[src/rtl/comparator_arbiter.sv]
// Round-robin arbiter that time-shares one unsigned magnitude comparator among
// NREQ requesters and returns tagged gt/eq/lt results on a valid/ready channel.
module comparator_arbiter #(
    parameter int NREQ = 4,
    parameter int W    = 4,
    parameter int IDW  = 2
) (
    input  logic              clk,
    input  logic              rst_n,
    input  logic [NREQ-1:0]   req,
    input  logic [NREQ*W-1:0] a_flat,
    input  logic [NREQ*W-1:0] b_flat,
    output logic [NREQ-1:0]   gnt,
    output logic              busy,
    output logic              rsp_valid,
    input  logic              rsp_ready,
    output logic [IDW-1:0]    rsp_id,
    output logic              rsp_gt,
    output logic              rsp_eq,
    output logic              rsp_lt,
    output logic [1:0]        dbg_state
);

    localparam int PW = (NREQ > 1) ? $clog2(NREQ) : 1;

    typedef enum logic [1:0] {
        ST_IDLE = 2'd0,
        ST_CMP  = 2'd1,
        ST_RSP  = 2'd2
    } state_t;

    // Response channel: a response is transferred on a rising edge where
    // rsp_valid && rsp_ready; rsp_* hold stable while rsp_valid && !rsp_ready.
    state_t          r_state;
    state_t          w_state_nxt;
    logic [PW-1:0]   r_rr_ptr;
    logic [PW-1:0]   w_winner;
    logic            w_found;
    logic [NREQ-1:0] w_gnt;
    logic [W-1:0]    r_op_a;
    logic [W-1:0]    r_op_b;
    logic [IDW-1:0]  r_op_id;
    logic            r_rsp_valid;
    logic [IDW-1:0]  r_rsp_id;
    logic            r_rsp_gt;
    logic            r_rsp_eq;
    logic            r_rsp_lt;

    // Scan starting at r_rr_ptr with wrap-around; first set request wins.
    always_comb begin
        w_found  = 1'b0;
        w_winner = '0;
        for (int k = 0; k < NREQ; k++) begin
            if (!w_found && req[(int'(r_rr_ptr) + k) % NREQ]) begin
                w_found  = 1'b1;
                w_winner = PW'((int'(r_rr_ptr) + k) % NREQ);
            end
        end
    end

    always_comb begin
        w_gnt = '0;
        if (rst_n && (r_state == ST_IDLE) && w_found) begin
            w_gnt[w_winner] = 1'b1;
        end
    end

    always_ff @(posedge clk or negedge rst_n) begin
        if (!rst_n) begin
            r_state <= ST_IDLE;
        end else begin
            r_state <= w_state_nxt;
        end
    end

    always_comb begin
        w_state_nxt = r_state;
        unique case (r_state)
            ST_IDLE: if (w_found)   w_state_nxt = ST_CMP;
            ST_CMP:                 w_state_nxt = ST_RSP;
            ST_RSP:  if (rsp_ready) w_state_nxt = ST_IDLE;
            default:                w_state_nxt = ST_IDLE;
        endcase
    end

    always_ff @(posedge clk or negedge rst_n) begin
        if (!rst_n) begin
            r_rr_ptr    <= '0;
            r_op_a      <= '0;
            r_op_b      <= '0;
            r_op_id     <= '0;
            r_rsp_valid <= 1'b0;
            r_rsp_id    <= '0;
            r_rsp_gt    <= 1'b0;
            r_rsp_eq    <= 1'b0;
            r_rsp_lt    <= 1'b0;
        end else begin
            unique case (r_state)
                ST_IDLE: begin
                    // Operands are captured only here, so later input changes cannot disturb the compare.
                    if (w_found) begin
                        r_op_a   <= a_flat[int'(w_winner)*W +: W];
                        r_op_b   <= b_flat[int'(w_winner)*W +: W];
                        r_op_id  <= IDW'(w_winner);
                        r_rr_ptr <= PW'((int'(w_winner) + 1) % NREQ);
                    end
                end
                ST_CMP: begin
                    r_rsp_gt    <= (r_op_a > r_op_b);
                    r_rsp_eq    <= (r_op_a == r_op_b);
                    r_rsp_lt    <= (r_op_a < r_op_b);
                    r_rsp_id    <= r_op_id;
                    r_rsp_valid <= 1'b1;
                end
                ST_RSP: begin
                    if (rsp_ready) begin
                        r_rsp_valid <= 1'b0;
                    end
                end
                default: begin
                    r_rsp_valid <= 1'b0;
                end
            endcase
        end
    end

    assign gnt       = w_gnt;
    assign busy      = (r_state != ST_IDLE);
    assign rsp_valid = r_rsp_valid;
    assign rsp_id    = r_rsp_id;
    assign rsp_gt    = r_rsp_gt;
    assign rsp_eq    = r_rsp_eq;
    assign rsp_lt    = r_rsp_lt;
    assign dbg_state = r_state;

endmodule

[config.mk]
export PLATFORM = ihp-sg13g2
export DESIGN_NAME = comparator_arbiter
export DESIGN_NICKNAME = d
export VERILOG_FILES = /design/src/rtl/comparator_arbiter.sv
export SDC_FILE = /design/constraint.sdc
export NUM_CORES = 1
export LEC_CHECK = 0
export ABC_AREA = 1
export BUFFER_PORTS_ARGS = -buffer_cell sg13g2_buf_4
export CAP_MARGIN = 20
export CELL_PAD_IN_SITES_DETAIL_PLACEMENT = 0
export CELL_PAD_IN_SITES_GLOBAL_PLACEMENT = 1
export CORE_MARGIN = 18
export CORE_UTILIZATION = 38
export CTS_CLUSTER_DIAMETER = 30
export DETAILED_ROUTE_END_ITERATION = 12
export PLACE_DENSITY_LB_ADDON = 0.1
export SLEW_MARGIN = 20
export SYNTH_ARGS = -nofsm -noshare
export SYNTH_HDL_FRONTEND = slang
export SYNTH_SLANG_ARGS = --single-unit
[constraint.sdc]
create_clock -name clk -period 1.6 [get_ports clk]
set_input_delay 0.32 -clock clk [delete_from_list [all_inputs] [get_ports clk]]
set_output_delay 0.32 -clock clk [all_outputs]
set_load 0.005 [all_outputs]
==> results of run 1 <==
[repair_timing]
item                       in CTS  in global routing
setup endpoints to repair       4                 13
setup buffers                  13                  5
cloned                          0                  0
hold endpoints to repair        0                  0
pin swaps                       8                  9
resized for setup              10                 20
[cell type report]
cell class | count | area [sq um] | area share
multi-input combinational | 163 | 1510 | 0.403
timing repair buffer | 85 | 1060 | 0.283
sequential | 20 | 982 | 0.262
inverter | 21 | 122 | 0.0325
clock buffer | 5 | 72.6 | 0.0194
[metal layers]
metal,vias up,part of all wire,global-route usage
Metal1,872,-,-
Metal2,651,0.52,0.146
Metal3,18,0.45,0.102
Metal4,0,0.022,0.00337
Metal5,-,0,0
[worst register-to-register path, stage by stage (launching register included)]
cell and delay, ns:
dfrbpq_2 0.22, buf_8 0.10, xnor2_1 0.15, nand4_1 0.20, buf_1 0.11, buf_1 0.06, nand2_1 0.05, nor2b_2 0.06
buf_4 0.11, buf_8 0.08, nand3_1 0.05, nand2_1 0.06, nor2b_1 0.09, a21oi_1 0.07
[cell usage after synthesis (3+ instances only)]
| master | number |
|---|---|
| a22oi_1 | 3 |
| nor2b_1 | 7 |
| nand2_1 | 46 |
| buf_8 | 3 |
| dfrbpq_1 | 20 |
| nand3_1 | 33 |
| nand2b_1 | 3 |
| nor2b_2 | 3 |
| a21oi_1 | 19 |
| nor3_1 | 3 |
| nor2_1 | 30 |
| o21ai_1 | 3 |
| inv_1 | 20 |
[flip-flops by register name, indices dropped and copies added, names as in the netlist]
register	cells
dbg_state	2
r_op_a	4
r_op_b	4
r_op_id	2
r_rr_ptr	2
rsp_eq	1
rsp_gt	1
rsp_id	2
rsp_lt	1
rsp_valid	1
[layout by cell type, fill, tap and decap left out]
master and count:
a21o_1 1, a21oi_1 17, a21oi_2 4, a22oi_1 3, buf_1 27, buf_2 1, buf_4 59, buf_8 3
dfrbpq_1 19, dfrbpq_2 1, inv_1 19, inv_2 1, inv_4 1, mux2_1 2, nand2_1 41, nand2_2 7
nand2b_1 3, nand3_1 33, nand3b_1 1, nand4_1 1, nor2_1 24, nor2_2 6, nor2b_1 4, nor2b_2 6
nor3_2 3, nor4_1 1, nor4_2 1, o21ai_1 3, xnor2_1 1, xor2_1 1
[cells by family (layout without fill, tap and decap cells)]
family	count (synthesis)	in the layout	synth area share
AND/OR/NAND/NOR	131	131	0.410
XOR/XNOR	2	2	0.0111
flip-flops	20	20	0.374
buffers and inverters	28	111	0.0859
multiplexers	2	2	0.0139
AO/OA/AOI/OAI	28	28	0.105
[through the flow]
stage,setup TNS [ns],util,cells,setup WS (ns),hold slack [ns]
CTS,-0.421,0.562,297,-0.101,0.305
detailed placement,-0.0325,0.529,279,-0.0243,0.293
floorplan,0,-,211,0.191,0.269
global placement,0,0.529,279,0.00116,0.289
finish,-0.484,0.571,294,-0.142,0.301
global route,-1.17,0.571,294,-0.259,0.327
[worst max path at each step]
stage,startpoint,slack (ns),to,depth (start not counted)
final,r_rr_ptr[0]$_DFFE_PN0P_,-0.14,gnt[3],10
after global routing,r_rr_ptr[0]$_DFFE_PN0P_,-0.26,gnt[1],12
after CTS,r_rr_ptr[0]$_DFFE_PN0P_,-0.10,gnt[0],9
after detailed placement,req[2],-0.02,gnt[0],11
after global placement,req[2],0.001,gnt[0],11
after floorplan,r_rr_ptr[0]$_DFFE_PN0P_,0.19,gnt[0],8
==> qor.csv, run 1 <==
metric;value;unit
num_vias;1541;
drv_cap;0;
rrSetupSlack;0.09;ns
violations;negative setup slack;
seq_area_frac_synth;0.374;
antenna_cells;0;
cts_tree;done;
hpwl;4820;um
portBuffers;51;
layout-area-overhead-vs-synth;43.0;%
postLayoutCellArea;3740;sq um
syn_area;2620;sq um
synth_top_area_share;0.374;
antenna_found_initial;0;
grt_pass1_vias;1625;
drcViolationCount;0;
placement.cell_area;3470;sq um
cp_top_family;simple AND/OR/NAND/NOR gates;
fmax;574;MHz
slew_headroom;0.917;
ys_top_cells_by_area;dfrbpq_1 (37%), nand2_1 (13%), nand3_1 (11%);
arrival;1.42;ns
grt_max_degree;9;
period_share;1.09;
drt-metal2-wl;3170;um
reg2reg_depth;13;
cp_num_buf_inv;3;
clock_sinks;20;
drt-wirelength-per-cell;20.6;um
io_pins;52;
worstSetupEndpointType;output port;
fin_worst_skew;0.00524;ns
reg2reg_from;r_rr_ptr[0]$_DFFE_PN0P_;
nFillCells;395;
path_max_fanout;8;
metal4WireLength;134;um
viasPerCell;5.24;
nets;335;
slowest_delay;0.22;ns
initial_core_util;0.400;
clk_path_buf_depth;2;
required;1.28;ns
rsz0062_at_grt;yes;
globalplace.congestion;0.545;
syn-instance-count;211;
holdPathStages;2;
slew_viol_final;0;
coreArea;6550;sq um
die_h;119;um
clk_latency;0.19;ns
hold_buffers;0;
slowest_stage;dfrbpq_2;
min_path_type;reg2reg;
die_area;14200;sq um
ant_nets;0;
first_pass_iters;4;
startpoint_type;flip-flop;
ys_ff_latch;20;
setup_viol;4;
drt_wl_total;6050;um
cts_buffers;5;
overflow;0;
grt_pass1_wl;9680;um
crit_chain;buf_8, xnor2_1, nor2_2, nor2_2, nand3_1, nand3_1, buf_1, nand2_2, nor3_2, buf_4;
dr.first_iter.drc_count;59;
netlist-cell-type-count;26;
root_buffer;buf_4;
hold_end;rsp_id[0]$_DFFE_PN0P_;
synth_area_per_cell;12.4;sq um
path_clk_slew;0.04;ns
taps;0;
cts_max_level;2;
synth.net_count;250;
layout-drive-gt1-share;0.316;
yosysWarnings;1;
grt_usage;0.0613;
worst_slew_pin_slew;0.208;ns
hold_start;r_op_id[0]$_DFFE_PN0P_;
fp.dieW;119;um
r2r_end;r_op_a[2]$_DFFE_PN0P_;
yosys_most_used_dff;dfrbpq_1;
critical_path_class;reg2out;
wl_metal3;2750;um
period_needed;1.74;ns
synth_top_cell_by_area;dfrbpq_1;
status;finished with violations;
placementRows;21;
setup_slack;-0.142;ns
drv_fanout;0;
hold_viol_final;0;
Power of run 1 is left out: the tool's default activity adds up to more than one toggle a clock period on the data nets, which glitch-free logic cannot reach.
==> run 2: changes to the inputs <==
- GPL_TIMING_DRIVEN: default -> 0
==> qor.csv, run 2 (synthesized netlist as in run 1, its figures left out) <==
metric;value;unit;change
nets;340;;+1.5%
placementRows;21;;unchanged
initial_core_util;0.400;;unchanged
rsz0062_at_grt;yes;;
slew_headroom;0.911;;-0.00591
portBuffers;51;;unchanged
layout-drive-gt1-share;0.398;;+0.0817
coreArea;6550;sq um;unchanged
dr.first_iter.drc_count;79;;+34%
first_pass_iters;4;;unchanged
cp_num_buf_inv;6;;+3
startpoint;r_rr_ptr[0]$_DFFE_PN0P_;;
cp_top_family;buffers and inverters;;
setup_slack;-0.188;ns;-0.0459 ns
crit_end;gnt[2];;
min_path_type;reg2reg;;
cts_tree;done;;
globalplace.congestion;0.514;;-5.6%
antenna_cells;0;;unchanged
drv_cap;0;;unchanged
setup_viol;4;;unchanged
worstSetupEndpointType;output port;;
cts_buffers;5;;unchanged
fin_worst_skew;0.00210;ns;-0.00315 ns
hpwl;5050;um;+4.7%
grt_pass1_vias;1660;;+2.2%
period_share;1.12;;+0.0287
num_vias;1612;;+4.6%
rrSetupSlack;0.13;ns;+0.04 ns
period_needed;1.79;ns;+0.0459 ns
layout.cells.most_common_list;buf_4 (58), nand3_1 (33), nand2_1 (29), nor2_1 (21), buf_1 (21);;
drv_fanout;0;;unchanged
slowest_stage;dfrbpq_2;;
required;1.28;ns;about the same
ant_nets;0;;unchanged
critical_path_class;reg2out;;
clk_path_buf_depth;2;;unchanged
path_clk_slew;0.04;ns;about the same
grt_max_degree;9;;unchanged
cts_max_level;2;;unchanged
fp.dieW;119;um;unchanged
die_area;14200;sq um;unchanged
layout-area-overhead-vs-synth;53.8;%;
fmax;559;MHz;-2.6%
startpoint_type;flip-flop;;
grt_usage;0.0663;;+0.00502
hold_viol_final;0;;unchanged
crit_chain;buf_8, buf_16, xnor2_1, buf_2, nand2_2, nand3_1, nand2_1, nand2_1, nand2_2, buf_8, buf_16, nor4_2, buf_4;;
drt_wl_total;6530;um;+7.9%
clock_sinks;20;;unchanged
viasPerCell;5.39;;+2.9%
status;finished with violations;;
root_buffer;buf_4;;
clk_latency;0.18;ns;about the same
nFillCells;371;;-6.1%
reg2reg_from;r_rr_ptr[0]$_DFFE_PN0P_;;
drcViolationCount;0;;unchanged
io_pins;52;;unchanged
grt_pass1_wl;10500;um;+8.6%
antenna_found_initial;0;;unchanged
violations;negative setup slack;;
taps;0;;unchanged
slowest_delay;0.21;ns;about the same
worst_slew_pin_slew;0.223;ns;+0.0148 ns
overflow;0;;unchanged
die_h;119;um;unchanged
final_common_cell;buf_4;;
top_regs;r_op_a (4), r_op_b (4);;
drt-wirelength-per-cell;21.8;um;+6.1%
r2r_end;r_op_a[3]$_DFFE_PN0P_;;
reg2reg_depth;15;;+2
path_depth;13;;+3
arrival;1.47;ns;+0.05 ns
path_max_fanout;7;;-1
post-route-util;0.614;;+0.0432
slew_viol_final;0;;unchanged
## run 2: changes by cell type in the layout (fill, tap and decap cells not counted), sizes merged
| cell | change |
|---|---|
| buf | +5 |
## run 2: worst min path at each step
stage                                start                endpoint  slack [ns]  cells past startpoint
floorplan           r_op_id[0]$_DFFE_PN0P_   rsp_id[0]$_DFFE_PN0P_        0.27                      2
global placement    r_op_id[0]$_DFFE_PN0P_   rsp_id[0]$_DFFE_PN0P_        0.28                      2
detailed placement  r_op_id[0]$_DFFE_PN0P_  r_op_id[0]$_DFFE_PN0P_        0.29                      2
CTS                 r_op_id[0]$_DFFE_PN0P_  r_op_id[0]$_DFFE_PN0P_        0.30                      2
global route        r_op_id[0]$_DFFE_PN0P_  r_op_id[0]$_DFFE_PN0P_        0.32                      2
finish              r_op_id[0]$_DFFE_PN0P_  r_op_id[0]$_DFFE_PN0P_        0.30                      2
## run 2: metrics by stage
step / std cells / cell area, sq um / worst slack [ns] / hold WS (ns) / TNS (ns)
floorplan: 211 / 2620 / 0.191 / 0.269 / 0
global placement: 262 / 3360 / -0.182 / 0.282 / -0.541
detailed placement: 276 / 3460 / -0.449 / 0.290 / -3.58
CTS: 305 / 3980 / -0.184 / 0.302 / -1.03
global route: 299 / 4030 / -0.301 / 0.319 / -1.19
finish: 299 / 4030 / -0.188 / 0.301 / -0.721
## run 2: layout make-up
class	instances	area, sq um	area share
multi-input cells	163	1560	0.388
repair buffers	83	1170	0.290
flip-flops and latches	20	982	0.244
plain buffers	7	123	0.0306
inverters	21	118	0.0293
clock buffers	5	72.6	0.0180
## run 2: per-layer routing
| metal | vias up | wire length [um] | GRT usage |
|---|---|---|---|
| Metal4 | 0 | 66 | 0 |
| Metal2 | 707 | 3590 | 0.172 |
| Metal1 | 885 | - | - |
| Metal3 | 20 | 2880 | 0.102 |
| Metal5 | - | 0 | 0 |
## run 2: what timing repair did
action                                  4_1_cts  5_1_grt
pin swaps                                    18       12
setup buffers                                33        3
resized for setup                            49       19
endpoints found under the setup margin       14       14
hold buffers                                  0        0
## run 2: worst min-delay path, cell delays in order, from the launching register on
cell	delay, ns
dfrbpq_1	0.17
inv_1	0.05
a21oi_1	0.05
Power of run 2 is left out for the same reason.
==> run 3: changes to the inputs <==
- BUFFER_PORTS_ARGS: -buffer_cell sg13g2_buf_4 -> default
- CORE_UTILIZATION: 38 -> 46
- DONT_BUFFER_PORTS: default -> 1
- clock period: 1.6 -> 1.9 ns (I/O delays scaled with it)
==> qor.csv, run 3 (synthesized netlist as in run 1, its figures left out) <==
metric;value;unit;change
status;finished clean;;
fin_cells;240;;-20%
final_common_cell;nand2_1;;
clk_latency;0.19;ns;about the same
viasPerCell;5.88;;+9.0%
ant_nets;0;;unchanged
first_pass_iters;4;;unchanged
period_needed;1.82;ns;
fp.dieW;111;um;-6.4%
arrival;1.44;ns;-0.03 ns
placement.cell_area;2690;sq um;-22%
globalplace.congestion;0.520;;+1.1%
rrSetupSlack;0.34;ns;+0.21 ns
die_h;111;um;-6.4%
antenna_found_initial;0;;unchanged
die_area;12400;sq um;-12%
startpoint;r_rr_ptr[0]$_DFFE_PN0P_;;
startpoint_type;flip-flop;;
grt_max_degree;22;;+13
io_pins;52;;unchanged
drv_cap;0;;unchanged
initial_core_util;0.487;;+0.0873
hpwl;4650;um;-8.0%
fin_hold_ws;0.288;ns;-0.0125 ns
drt-wirelength-per-cell;24.7;um;+13%
dr.first_iter.drc_count;89;;+13%
slew_headroom;0.922;;+0.0108
wl_metal3;2610;um;-9.5%
postLayoutCellArea;3110;sq um;-23%
portBuffers;0;;-100%
slew_viol_final;0;;unchanged
dp.cells;221;;-20%
antenna_cells;0;;unchanged
hold_viol_final;0;;unchanged
layout-area-overhead-vs-synth;18.8;%;
nFillCells;319;;-14%
layout-drive-gt1-share;0.204;;-0.194
coreArea;5380;sq um;-18%
grt_usage;0.0666;;+0.000304
fin_worst_skew;0.00321;ns;+0.00111 ns
finalSetupTns;0;ns;+0.721 ns
top_regs;r_op_a (4), r_op_b (4);;
crit_end;gnt[2];;
period_share;0.956;;
num_vias;1411;;-12%
cts_max_level;2;;unchanged
clock_sinks;20;;unchanged
cts_tree;done;;
drv_fanout;0;;unchanged
cts_buffers;5;;unchanged
worst_slew_pin_slew;0.196;ns;-0.0272 ns
required;1.52;ns;+0.24 ns
layout.cells.most_common_list;nand2_1 (34), nand3_1 (33), nor2_1 (25);;
hold_buffers;0;;unchanged
r2r_end;r_op_b[3]$_DFFE_PN0P_;;
drt-metal2-wl;3270;um;-8.9%
nets;281;;-17%
grt_pass1_wl;8960;um;-15%
drt_wl_total;5930;um;-9.2%
overflow;0;;unchanged
drcViolationCount;0;;unchanged
fmax;551;MHz;
reg2reg_from;r_rr_ptr[0]$_DFFE_PN0P_;;
regArea;982;sq um;unchanged
reg2reg_depth;15;;unchanged
multi_input_area;1510;sq um;-3.1%
clk_path_buf_depth;2;;unchanged
min_path_type;in2async;;
setup_viol;0;;-4
placementRows;19;;-9.5%
critical_path_class;reg2out;;
grt_pass1_vias;1398;;-16%
worstSetupEndpointType;output port;;
path_max_fanout;8;;+1
root_buffer;buf_4;;
path_clk_slew;0.04;ns;about the same
metal4WireLength;58;um;-12%
topRoutingLayerUsed;Metal4;;
taps;0;;unchanged
## run 3: cell count changes in the layout (fill, tap and decap cells not counted), sizes merged
cell	previous run	this run
buf	95	36
## run 3: routing by layer
layer   track usage  vias up
Metal5            0        -
Metal4            0        0
Metal3        0.105       16
Metal2        0.169      628
Metal1            -      767
## run 3: timing repair
action / CTS / global route
endpoints found under the setup margin: 4 / 4
setup buffers: 5 / 9
resized for setup: 16 / 26
pin swaps: 3 / 9
## run 3: through the flow
stage	util	worst slack (ns)
finish	0.578	0.0839
global route	0.578	-0.0270
CTS	0.534	-0.00526
detailed placement	0.500	-0.125
global placement	0.487	0.172
floorplan	-	0.381
## run 3: worst min-delay path by stage
stage / startpoint / to / slack (ns) / cells after the start
6_report: rst_n / r_op_a[2]$_DFFE_PN0P_ / 0.29 / 0
5_1_grt: rst_n / r_op_a[2]$_DFFE_PN0P_ / 0.27 / 0
4_1_cts: rst_n / r_op_b[3]$_DFFE_PN0P_ / 0.29 / 0
3_5_place_dp: r_op_id[0]$_DFFE_PN0P_ / rsp_id[0]$_DFFE_PN0P_ / 0.29 / 2
3_3_place_gp: r_op_id[0]$_DFFE_PN0P_ / rsp_id[0]$_DFFE_PN0P_ / 0.28 / 2
2_1_floorplan: r_op_id[0]$_DFFE_PN0P_ / rsp_id[0]$_DFFE_PN0P_ / 0.27 / 2
## run 3: final cells by class
cell class,count,share of cell area
Sequential cell,20,0.316
Buffer,7,0.0397
Inverter,21,0.0379
Multi-Input combinational cell,163,0.487
Clock buffer,5,0.0233
Timing Repair Buffer,24,0.0968
## run 3: worst max-delay path, stage by stage, from the launching register on
cell      delay (ns)
dfrbpq_2        0.22
buf_8           0.09
buf_16          0.07
nand2_1         0.10
nand2_2         0.06
nor2_1          0.05
nand2_1         0.05
nand2_2         0.10
buf_1           0.12
buf_1           0.17
nor4_2          0.21
Power of run 3 is left out for the same reason.
